`src/rtl/spec_fetch_pair_queue_pkg.sv`:
```
// Shared definitions for the speculative-fetch pair queue.
package spec_fetch_pair_queue_pkg;

    localparam int DEPTH_DEF = 4;
    localparam int IW_DEF    = 32;
    localparam int SCW_DEF   = 16;

    // Number of entries retired in one cycle, as driven on issue_count.
    typedef enum logic [1:0] {
        ISSUE_NONE   = 2'd0,
        ISSUE_SINGLE = 2'd1,
        ISSUE_DUAL   = 2'd2
    } issue_e;

endpackage

```
`src/rtl/spec_fetch_pair_ram.sv`:
```
// DEPTH x IW register array: one write port and two asynchronous read ports.
module spec_fetch_pair_ram #(
    parameter int DEPTH = 4,
    parameter int IW    = 32,
    parameter int AW    = $clog2(DEPTH)
) (
    input  logic          clk,
    input  logic          we,
    input  logic [AW-1:0] waddr,
    input  logic [IW-1:0] wdata,
    input  logic [AW-1:0] raddr0,
    input  logic [AW-1:0] raddr1,
    output logic [IW-1:0] rdata0,
    output logic [IW-1:0] rdata1
);

    logic [IW-1:0] mem [DEPTH];

    // Storage has no reset; unused slots are never presented as valid.
    always_ff @(posedge clk) begin
        if (we) begin
            mem[waddr] <= wdata;
        end
    end

    assign rdata0 = mem[raddr0];
    assign rdata1 = mem[raddr1];

endmodule

```
`src/rtl/spec_fetch_pair_queue.sv`:
```
// Prefetch queue presenting its two oldest words as a normal/speculative pair.
//
// Handshakes:
//   fetch side: a word transfers on a rising edge where fetch_valid and
//   fetch_ready are both 1. fetch_ready depends only on registered occupancy
//   and flush, never on fetch_valid or on a same-cycle retire.
//   issue side: normal_valid / speculative_valid flag the presented pair;
//   issue_count reports how many of them retire at the coming edge. It is
//   nonzero only when issue_ready is 1, and it reads pair_not_conflict
//   combinationally to decide between one and two.
module spec_fetch_pair_queue
    import spec_fetch_pair_queue_pkg::*;
#(
    parameter int DEPTH = DEPTH_DEF,
    parameter int IW    = IW_DEF,
    parameter int SCW   = SCW_DEF
) (
    input  logic           clk,
    input  logic           rst_n,
    input  logic           flush,
    input  logic           fetch_valid,
    input  logic [IW-1:0]  fetch_instr,
    output logic           fetch_ready,
    output logic [IW-1:0]  instruction_normal,
    output logic           normal_valid,
    output logic [IW-1:0]  instruction_speculative,
    output logic           speculative_valid,
    input  logic           pair_not_conflict,
    input  logic           issue_ready,
    output logic [1:0]     issue_count,
    output logic [SCW-1:0] dual_issue_total
);

    localparam int AW = $clog2(DEPTH);
    localparam int CW = AW + 1;

    logic [AW-1:0] rd_ptr;
    logic [AW-1:0] wr_ptr;
    logic [AW-1:0] rd_ptr_next_entry;
    logic [CW-1:0] count;
    logic          push;
    issue_e        issue;
    logic [IW-1:0] head_word;
    logic [IW-1:0] next_word;

    assign rd_ptr_next_entry = rd_ptr + AW'(1);

    spec_fetch_pair_ram #(
        .DEPTH (DEPTH),
        .IW    (IW),
        .AW    (AW)
    ) u_ram (
        .clk    (clk),
        .we     (push),
        .waddr  (wr_ptr),
        .wdata  (fetch_instr),
        .raddr0 (rd_ptr),
        .raddr1 (rd_ptr_next_entry),
        .rdata0 (head_word),
        .rdata1 (next_word)
    );

    assign normal_valid      = (count != '0);
    assign speculative_valid = (count >= CW'(2));

    assign instruction_normal      = normal_valid      ? head_word : '0;
    assign instruction_speculative = speculative_valid ? next_word : '0;

    // A full queue refuses even when a retire is under way this cycle.
    assign fetch_ready = (count != CW'(DEPTH)) && !flush;
    assign push        = fetch_valid && fetch_ready;

    // Retire decision: pair goes together only when the judge sees no conflict.
    always_comb begin
        issue = ISSUE_NONE;
        if (issue_ready && normal_valid && !flush) begin
            if (speculative_valid && pair_not_conflict) begin
                issue = ISSUE_DUAL;
            end else begin
                issue = ISSUE_SINGLE;
            end
        end
    end

    assign issue_count = issue;

    // Pointer and occupancy update; flush discards everything this cycle.
    always_ff @(posedge clk or negedge rst_n) begin
        if (!rst_n) begin
            rd_ptr <= '0;
            wr_ptr <= '0;
            count  <= '0;
        end else if (flush) begin
            rd_ptr <= '0;
            wr_ptr <= '0;
            count  <= '0;
        end else begin
            wr_ptr <= wr_ptr + AW'(push);
            rd_ptr <= AW'(CW'(rd_ptr) + CW'(issue_count));
            count  <= count + CW'(push) - CW'(issue_count);
        end
    end

    // Saturating dual-issue counter; survives flush.
    always_ff @(posedge clk or negedge rst_n) begin
        if (!rst_n) begin
            dual_issue_total <= '0;
        end else if ((issue == ISSUE_DUAL) && (dual_issue_total != '1)) begin
            dual_issue_total <= dual_issue_total + SCW'(1);
        end
    end

endmodule

```
`config.mk`:
```
export PLATFORM = asap7
export DESIGN_NAME = spec_fetch_pair_queue
export DESIGN_NICKNAME = d
export VERILOG_FILES = /design/src/rtl/spec_fetch_pair_queue_pkg.sv /design/src/rtl/spec_fetch_pair_ram.sv /design/src/rtl/spec_fetch_pair_queue.sv
export SDC_FILE = /design/constraint.sdc
export NUM_CORES = 1
export LEC_CHECK = 0
export BUFFER_PORTS_ARGS = -buffer_cell BUFx2_ASAP7_75t_R
export CAP_MARGIN = 25
export CORE_MARGIN = 3
export CORE_UTILIZATION = 30
export CORNER = WC
export CTS_BUF_LIST = BUFx16f_ASAP7_75t_R
export DETAILED_ROUTE_END_ITERATION = 10
export PLACE_DENSITY = 0.54
export SLEW_MARGIN = 20
export SYNTH_ARGS = -nofsm -noshare
export SYNTH_HDL_FRONTEND = slang
export SYNTH_HIERARCHICAL = 1
export SYNTH_MINIMUM_KEEP_SIZE = 0
export SYNTH_SLANG_ARGS = --single-unit
```
`constraint.sdc`:
```
# times in ps, capacitances in fF
create_clock -name clk -period 725 [get_ports clk]
set_input_delay 145 -clock clk [delete_from_list [all_inputs] [get_ports clk]]
set_output_delay 145 -clock clk [all_outputs]
set_load 10 [all_outputs]
```
==> results of run 1 <==
worst reg2reg max path, stage by stage, from the launching register on:
cell and delay (ps):
DFFASRHQNx1 119, AND2x2 58, OR4x1 99, INVx2 57
XNOR2x2 68, FAx1 36, XNOR2x2 69, OAI21x1 13
AND3x1 41
power groups by stage:
stage               clock network, W  logic, W  registers [W]
finish                      0.000234  0.000930       0.000424
global route                0.000244  0.000979       0.000431
CTS                         0.000237  0.000944       0.000425
detailed placement                 0  0.000941       0.000430
global placement                   0  0.000940       0.000429
floorplan                          0  0.000795       0.000422
worst paths after layout:
check / start / end / slack (ps) / cells past startpoint
max: rd_ptr[1] / instruction_normal[26] / 21 / 7
min: rst_n / dual_issue_total[0] / 87 / 1
max reg2reg: count[1] / count[2] / 136 / 8
min reg2reg: dual_issue_total[15] / dual_issue_total[15] / 90 / 1
max in group asynchronous: rst_n / rd_ptr[0] / 595 / 1
min in group clk: dual_issue_total[15] / dual_issue_total[15] / 90 / 1
sequential cells by signal, indices dropped and copies added, names as in the netlist:
| name | cells |
|---|---|
| count | 3 |
| u_ram/mem | 128 |
| dual_issue_total | 16 |
| wr_ptr | 2 |
| rd_ptr | 2 |
metal layers:
metal,track usage (%),vias up,share of wire (%)
M3,10.4,475,43
M5,1.62,0,3.3
M6,0,0,0
M7,0,-,0
M1,-,3920,-
M2,13.6,5349,44
M4,2.76,71,9.7
cell families after synthesis:
family,count (synthesis),share of synthesized area (%)
xor+xnor,14,1.74
simple gates,374,26.0
compound gates,336,25.0
fa+ha+maj,1,0.156
buf+inv,254,11.8
flops,151,35.3
other cells,1,0.0335
final cells by class:
type	count	share of cell area, %
Clock buffer	19	4.16
Timing Repair Buffer	147	7.89
Clock inverter	13	0.627
Tap cell	152	3.03
Tie cell	23	0.687
Multi-Input combinational cell	725	47.2
Inverter	162	5.01
Sequential cell	151	31.4
timing repair:
action | in CTS | in global routing
hold buffers | 0 | 0
resized for setup | 0 | 6
setup endpoints to repair | 0 | 60
cells in the final DEF, fill, tap and decap left out, types with 2 or more instances in the layout:
cell	instances
INVx1	153
OA211x2	67
INVx5	2
OR4x1	38
AND3x1	5
AO21x1	195
BUFx6f	7
AND4x1	34
AND2x2	73
NAND2x1	69
INVx2	11
OR4x2	3
TIEHIx1	23
DFFASRHQNx1	23
OA21x2	69
BUFx2	133
DFFHQNx1	128
OAI21x1	2
NOR2x1	106
XNOR2x1	2
BUFx5	4
XNOR2x2	11
BUFx3	2
OR2x2	2
INVx3	7
BUFx16f	19
OR3x1	41
metrics by stage:
| step | std cells | setup TNS, ps | hold slack [ps] | instance area [sq um] |
|---|---|---|---|---|
| 2_1_floorplan | 1153 | 0 | 82.9 | 131 |
| 3_3_place_gp | 1360 | 0 | 88.0 | 139 |
| 3_5_place_dp | 1360 | 0 | 86.1 | 139 |
| 4_1_cts | 1392 | 0 | 82.7 | 146 |
| 5_1_grt | 1392 | -1.39 | 89.2 | 146 |
| 6_report | 1392 | 0 | 86.6 | 146 |
==> flow_summary.ini, run 1 <==
[outcome]
status = complete, no violations

[placed_design]
dpl.hpwl_um = 2400
place_ws_ps = 99.4
gp_congestion = 0.535
portBuffers = 122

[final_layout]
antenna_cells = 0
nNetsFinal = 1266
drive_gt1_share_pct = 33.6
syn_to_final_growth_pct = 12.2
final_core_util_pct = 34.3
multi_input_area_sq_um = 69.1
filler_cell_count = 2104
seq_area_sq_um = 46.0

[power_and_ir_drop]
max-vdd-ir-drop_v = 0.00474
power_frac_clock_pct = 14.7
pwr-share-comb_pct = 58.6
internal_power_w = 0.000873
power_frac_seq_pct = 26.7
power_switching_w = 0.000713
powerDensity_mw_per_mm2 = 10800
finalPower_w = 0.00159
leakage_nw = 1740
swShare_pct = 44.9

[worst_setup_path]
critical_path_class = reg2out
cpPeakStageDelay_ps = 114
path_cells = INVx5 -> BUFx5 -> NAND2x1 -> OA211x2 -> AO21x1 -> AND2x2 -> BUFx2
crit_path_end_kind = primary output
cp.required_ps = 580
cp_top_family = buffers and inverters
path_buf_inv = 3
cp.arrival_ps = 559
slowest_stage = DFFASRHQNx1
worstPathMaxFanout = 35
start_kind = flip-flop

[timing]
finalClockSkew_ps = 6.84
hold_viol_final = 0
tightest_slew_ps = 229
fin_crit_ps = 704
fmax_mhz = 1420
relSlewSlack_pct = 28.5
fin_crit_sh_pct = 97.2
setup_violations = 0
grt_setup_unrepaired = true
setup_ws_ps = 20.6
drv_slew = 0

[grt]
grt_pass1_wl_um = 5270
grt_overflow = 0
grtUsageTotal_pct = 5.80
grt_pass1_vias = 8733
grt_max_degree = 55

[logic_synthesis]
synth.yosys.seq_area_share_pct = 35.3
synth_async_sr_flop_share_pct = 15.2
syn_area_sq_um = 131
avgSynthCellArea_sq_um = 0.115
synth_cell_types = 33
ys_ff_latch = 151
syn_inst = 1131
dominantRegCellSynth = DFFHQNx1
synth_top_cells_by_count = 195 x AO21x1, 159 x INVx1, 128 x DFFHQNx1
yosysTopAreaCellShare_pct = 28.6
synth_top_cell_by_area = DFFHQNx1
synth_area_leaders = DFFHQNx1 29%, AO21x1 13%, NOR2x1 7.1%
synth_most_common_cell = AO21x1
yosys_warnings = 33

[clock_network]
clk_latency_ps = 84
postCtsSetupRepairBufs = 0
tritoncts = built
cts-root-buf = BUFx16f
path_clk_slew_ps = 18
cts.sinks = 151
cts_buffers = 17
clockBufferDepth = 2
htreeDepth = 4

[floorplan]
start_util_pct = 30.6
die_area_sq_um = 721
fp.dieH_um = 26.9
row_count = 76
die_w_um = 26.9
core_sq_um = 427
ioPinCount = 123

[route]
firstDrtPassIters = 4
drc = 0
wl_per_cell_um = 2.55
wl_um = 3550
via_count = 9815
wl_m2_um = 1550
wl_m3_um = 1540
m4_length_um = 343
drtIter0Drc = 222
ant_nets = 0
viasPerCell = 7.05

[flow_run]
drv_cap = 0

[min_path]
hp-class = in2async
(Power assumes the default switching activity.)
==> inputs of run 2 (changes only) <==
--- a/config.mk
+++ b/config.mk
@@ -5,14 +5,16 @@
 export SDC_FILE = /design/constraint.sdc
 export NUM_CORES = 1
 export LEC_CHECK = 0
+export ABC_AREA = 1
 export BUFFER_PORTS_ARGS = -buffer_cell BUFx2_ASAP7_75t_R
 export CAP_MARGIN = 25
-export CORE_MARGIN = 3
+export CORE_MARGIN = 1
 export CORE_UTILIZATION = 30
 export CORNER = WC
 export CTS_BUF_LIST = BUFx16f_ASAP7_75t_R
 export DETAILED_ROUTE_END_ITERATION = 10
-export PLACE_DENSITY = 0.54
+export PLACE_DENSITY = 0.53
+export REMOVE_ABC_BUFFERS = 1
 export SLEW_MARGIN = 20
 export SYNTH_ARGS = -nofsm -noshare
 export SYNTH_HDL_FRONTEND = slang
==> run 2 against run 1 <==
Net effect:
- area after synthesis rose by 25%
- via count grew 12%
- synthesized cell count is 23% higher
- worst hold slack better by 3.3 ps
- first-iteration DRC count shrank 54%
- setup slack lost 0.49 ps
- fmax about the same
- global-route usage is 1.8 points higher
- register-to-register slack improved by 19 ps
- core utilization down 1.0 points
- non-clock buffer count rose by 9
- sequential power down 12%
- critical path type unchanged
- largest cell class unchanged
==> flow_summary.ini, run 2 <==
[grt]
grt_overflow = 0
top_usage_layer = M2
use_m4_pct = 2.04
grt_pass1_vias = 10484
grt_pass1_wl_um = 5970
grt_max_degree = 67
grt_use_m3_pct = 15.0
grtUsageTotal_pct = 7.61
globalRoutem2Util_pct = 17.9

[logic_synthesis]
synth_top_cell_by_area = OAI21x1
synth.yosys.seq_area_share_pct = 28.2
synth_top_cells_by_count = 334 x NOR2x1, 330 x OAI21x1, 187 x INVx1
synth_area_leaders = OAI21x1 24%, DFFHQNx1 23%, NOR2x1 18%
syn_inst = 1392
syn_area_sq_um = 163
synth_async_sr_flop_share_pct = 15.2
synth_cell_types = 33
yosys_warnings = 33
synth_most_common_cell = NOR2x1
yosysTopAreaCellShare_pct = 23.6
avgSynthCellArea_sq_um = 0.117
ys_ff_latch = 151
dominantRegCellSynth = DFFHQNx1

[timing]
grt_setup_unrepaired = false
fin_crit_ps = 705
tightest_slew_ps = 232
drv_slew = 0
setup_violations = 0
fin_crit_sh_pct = 97.2
finalClockSkew_ps = 8.46
relSlewSlack_pct = 27.4
hold_viol_final = 0
fmax_mhz = 1420
setup_ws_ps = 20.2

[final_layout]
fin_area_sq_um = 180
layout_common_cells = 334 x NOR2x1, 330 x OAI21x1, 186 x INVx1
antenna_cells = 0
largest_reg_flops = 128
reg.largest.list = u_ram/mem x128, dual_issue_total x16, count x3
stdcell_count = 1674
final_core_util_pct = 33.3
nNetsFinal = 1529
regMostFlops = u_ram/mem
final_common_cell = NOR2x1
drive_gt1_share_pct = 20.4
syn_to_final_growth_pct = 10.3

[worst_setup_path]
cp.required_ps = 580
timing.rr.end = count[2]
cpPeakStageDelay_ps = 113
path_cells = XOR2x2 -> BUFx6f -> OAI21x1 -> NOR2x1 -> NOR2x1 -> AND2x2 -> BUFx2
startpoint = rd_ptr[1]
reg2reg_slack_ps = 156
path_buf_inv = 2
start_kind = flip-flop
crit_path_end_kind = primary output
path_common_cell = NOR2x1
rr_worst_depth = 12
slowest_stage = DFFASRHQNx1
critical_path_class = reg2out
worstPathMaxFanout = 32
cp_top_family = flip-flops
cp.arrival_ps = 560
r2r-start = count[1]

[placed_design]
place_area_sq_um = 173
gp_congestion = 0.539
place_ws_ps = 97.1
portBuffers = 122
dpl.hpwl_um = 2600
dp.cells = 1641

[min_path]
holdPathEnd = dual_issue_total[14]
hp-class = reg2reg
hold-path-cell-count = 1
hp-start = dual_issue_total[14]

[clock_network]
path_clk_slew_ps = 18
clk_latency_ps = 86
hold_buffers = 0
cts-root-buf = BUFx16f
htreeDepth = 4
cts_buffers = 17
clockBufferDepth = 2
tritoncts = built
cts.sinks = 151

[power_and_ir_drop]
max-vdd-ir-drop_v = 0.00217
powerDensity_mw_per_mm2 = 7080
leakage_nw = 2150

[floorplan]
die_w_um = 25.3
ioPinCount = 123
fp.dieH_um = 25.3
row_count = 86
die_area_sq_um = 642
start_util_pct = 30.2
core_sq_um = 540

[route]
via_count = 10970
wl_um = 3930
viasPerCell = 6.55
wl_per_cell_um = 2.35
drtIter0Drc = 103
drc = 0
firstDrtPassIters = 4
ant_nets = 0

[outcome]
status = complete, no violations

[flow_run]
drv_cap = 0
==> run 2: cell types whose count changed in the layout (fill, tap and decap cells not counted), moves of 14 or more <==
cell,delta
INVx1,+33
NAND3x1,+64
NAND2x1,+21
OAI21x1,+328
OR4x1,-38
OR3x1,-41
AND4x1,-34
OA211x2,-67
NOR2x1,+228
OA21x2,-64
XOR2x2,+14
AO21x1,-192
==> run 2: worst max-delay path by stage <==
stage / endpoint / slack, ps / depth (start not counted)
floorplan: instruction_normal[0] / -1127 / 6
global placement: instruction_normal[0] / 102 / 6
detailed placement: instruction_normal[17] / 97 / 6
CTS: instruction_speculative[20] / 8 / 8
global route: instruction_speculative[26] / 2 / 7
finish: instruction_speculative[20] / 20 / 7
==> run 2: metal layers <==
metal | wire length (um) | up-vias
M1 | - | 4473
M2 | 1720 | 6004
M3 | 1880 | 406
M4 | 220 | 85
M5 | 107 | 2
M6 | 0 | 0
M7 | 0 | -
==> run 2: kinds of logic after synthesis <==
family / Yosys count / synth area share [%]
flip-flops: 151 / 28.2
adder cells (fa/ha/maj): 1 / 0.125
XOR/XNOR: 18 / 1.78
other: 1 / 0.0268
AO/OA/AOI/OAI: 343 / 24.5
buffers and inverters: 299 / 10.9
AND/OR/NAND/NOR: 579 / 34.5
==> run 2: area by class of cell <==
class	count	area, sq um
clock buffers	18	5.77
clock inverters	13	0.802
fillers	2622	360
inverters	200	9.36
multi-input cells	941	99.3
flip-flops and latches	151	46.0
well taps	172	5.02
tie cells	23	1.01
repair buffers	156	12.8
==> run 2: timing repair <==
action | in CTS | in global routing
resized for setup | 0 | 3
setup endpoints to repair | 1 | 38
setup buffers | 2 | 0
pin swaps | 1 | 0
==> run 2: metrics by stage <==
stage	total power (W)	TNS (ps)	hold WS (ps)
2_1_floorplan	0.000958	-157907	85.5
3_3_place_gp	0.00106	0	88.6
3_5_place_dp	0.00106	0	89.5
4_1_cts	0.00129	0	86.2
5_1_grt	0.00133	0	88.9
6_report	0.00127	0	89.8
==> run 2: worst reg2reg max path, stage delays in order, from the launching register on <==
cell and delay (ps):
DFFASRHQNx1 116, NAND2x2 25, BUFx2 42, AND2x2 35, INVx1 12, AND3x1 56, XNOR2x2 69, INVx1 18
NAND2x1 20, FAx1 41, XOR2x2 53, AOI21x1 17, OA21x2 33
==> run 2: power breakdown <==
part / switching, W / internal (W)
registers: 0.0000724 / 0.000301
logic: 0.000449 / 0.000226
clock network: 0.0000876 / 0.000137
==> inputs of run 3 (changes only) <==
--- a/config.mk
+++ b/config.mk
@@ -11,7 +11,7 @@
 export CORE_MARGIN = 1
 export CORE_UTILIZATION = 30
 export CORNER = WC
-export CTS_BUF_LIST = BUFx16f_ASAP7_75t_R
+export CTS_BUF_LIST = BUFx8_ASAP7_75t_R
 export DETAILED_ROUTE_END_ITERATION = 10
 export PLACE_DENSITY = 0.53
 export REMOVE_ABC_BUFFERS = 1
==> run 3 against run 2 <==
Net effect:
- clock-buffer cell count grew 1
- global-route usage is essentially flat
- flip-flop and latch count stayed put
- critical path type unchanged
- sequential power about the same
- sequential share of layout area rose by 0.28 points
- critical endpoint unchanged
- fmax is 0.34% higher
- critical path depth unchanged
==> flow_summary.ini, run 3 (synthesized netlist as in run 2, its figures left out) <==
[floorplan]
fp.dieH_um = 25.3
die_w_um = 25.3
core_sq_um = 540
ioPinCount = 123
row_count = 86
start_util_pct = 30.2
die_area_sq_um = 642

[timing]
fin_crit_ps = 702
fin_crit_sh_pct = 96.9
finalClockSkew_ps = 5.95
whs_ps = 75.2
setup_violations = 0
tightest_slew_ps = 233
grt_setup_unrepaired = false
fmax_mhz = 1420
drv_slew = 0
relSlewSlack_pct = 27.1
hold_viol_final = 0
setup_ws_ps = 22.6

[power_and_ir_drop]
max-vdd-ir-drop_v = 0.00161
leakage_nw = 2100
pwr-share-comb_pct = 56.5
power_frac_clock_pct = 12.4
swShare_pct = 49.7
powerDensity_mw_per_mm2 = 6730
power_switching_w = 0.000597
power_frac_seq_pct = 31.0
internal_power_w = 0.000601
finalPower_w = 0.00120

[final_layout]
multi_input_area_sq_um = 99.3
final_common_cell = NOR2x1
drive_gt1_share_pct = 20.4
seq_area_sq_um = 46.0
layout_common_cells = 334 x NOR2x1, 330 x OAI21x1, 186 x INVx1
reg.largest.list = u_ram/mem x128, dual_issue_total x16, count x3
regMostFlops = u_ram/mem
largest_reg_flops = 128
antenna_cells = 0
syn_to_final_growth_pct = 9.13
filler_cell_count = 2623
nNetsFinal = 1530

[clock_network]
path_clk_slew_ps = 26
tritoncts = built
clk_latency_ps = 96
cts.sinks = 151
cts_buffers = 17
hold_buffers = 0
clockBufferDepth = 2
cts-root-buf = BUFx8
htreeDepth = 4

[worst_setup_path]
rr_worst_depth = 12
slowest_stage = DFFASRHQNx1
reg2reg_slack_ps = 156
cp_top_family = buffers and inverters
cpPeakStageDelay_ps = 106
start_kind = flip-flop
path_cells = XOR2x2 -> BUFx8 -> OAI21x1 -> NOR2x1 -> NOR2x1 -> AND2x2 -> BUFx2
r2r-start = count[1]
path_depth = 7
crit_path_end_kind = primary output
cp.arrival_ps = 557
worstPathMaxFanout = 32
path_common_cell = NOR2x1
path_buf_inv = 2
critical_path_class = reg2out
timing.rr.end = count[2]
cp.required_ps = 580

[route]
wl_m2_um = 1720
viasPerCell = 6.58
ant_nets = 0
m4_length_um = 218
via_count = 11029
drc = 0
firstDrtPassIters = 3
wl_per_cell_um = 2.35
drtIter0Drc = 87
wl_m3_um = 1890
wl_um = 3940

[placed_design]
dpl.hpwl_um = 2600
gp_congestion = 0.539
place_ws_ps = 97.1
portBuffers = 122

[grt]
grt_pass1_vias = 10501
grt_pass1_wl_um = 5970
grtUsageTotal_pct = 7.62
grt_overflow = 0
grt_max_degree = 67

[outcome]
status = complete, no violations

[min_path]
hp-class = in2async

[flow_run]
drv_cap = 0
run 3: worst max path at each step:
stage,startpoint,endpoint,slack [ps]
6_report,rd_ptr[1],instruction_speculative[20],23
5_1_grt,rd_ptr[1],instruction_normal[28],0.8
4_1_cts,rd_ptr[0],instruction_speculative[17],4
3_5_place_dp,count[1],instruction_normal[17],97
3_3_place_gp,count[1],instruction_normal[0],102
2_1_floorplan,rd_ptr[0],instruction_normal[0],-1127
run 3: power groups by stage:
stage	Combinational [W]	Sequential [W]	Clock [W]
3_5_place_dp	0.000681	0.000380	0
3_3_place_gp	0.000677	0.000379	0
2_1_floorplan	0.000582	0.000376	0
4_1_cts	0.000685	0.000373	0.000153
5_1_grt	0.000715	0.000378	0.000159
6_report	0.000678	0.000372	0.000149
run 3: repair_timing:
| item | 4_1_cts | 5_1_grt |
|---|---|---|
| setup endpoints to repair | 43 | 61 |
| setup buffers | 2 | 1 |
| resized for setup | 2 | 13 |
| pin swaps | 1 | 0 |
run 3: final cells by class:
type                            instances  area share [%]
Timing Repair Buffer                  157            7.48
Clock buffer                           19            1.87
Multi-Input combinational cell        941            55.7
Sequential cell                       151            25.8
Tie cell                               23           0.565
Inverter                              200            5.25
Clock inverter                         12           0.434
Tap cell                              172            2.82
run 3: stage by stage:
step                      util (%)  std cells  instance area, sq um  TNS (ps)
after floorplan                  -       1315                   155   -157907
after global placement        32.1       1641                   173         0
after detailed placement      32.1       1641                   173         0
after CTS                     32.9       1674                   178         0
after global routing          33.0       1675                   178         0
final                         33.0       1675                   178         0
run 3: per-layer routing:
layer	track usage, %	up-vias
M7	0	-
M6	0	0
M5	2.07	2
M4	2.04	89
M3	15.0	407
M2	17.9	6056
M1	-	4475
run 3: worst reg2reg max path: cells and delay by family, from the launching register on:
family	cells	stage delay, ps
compound gates	2	50
simple gates	4	136
buf+inv	3	73
flops	1	119
fa+ha+maj	1	41
xor+xnor	2	123
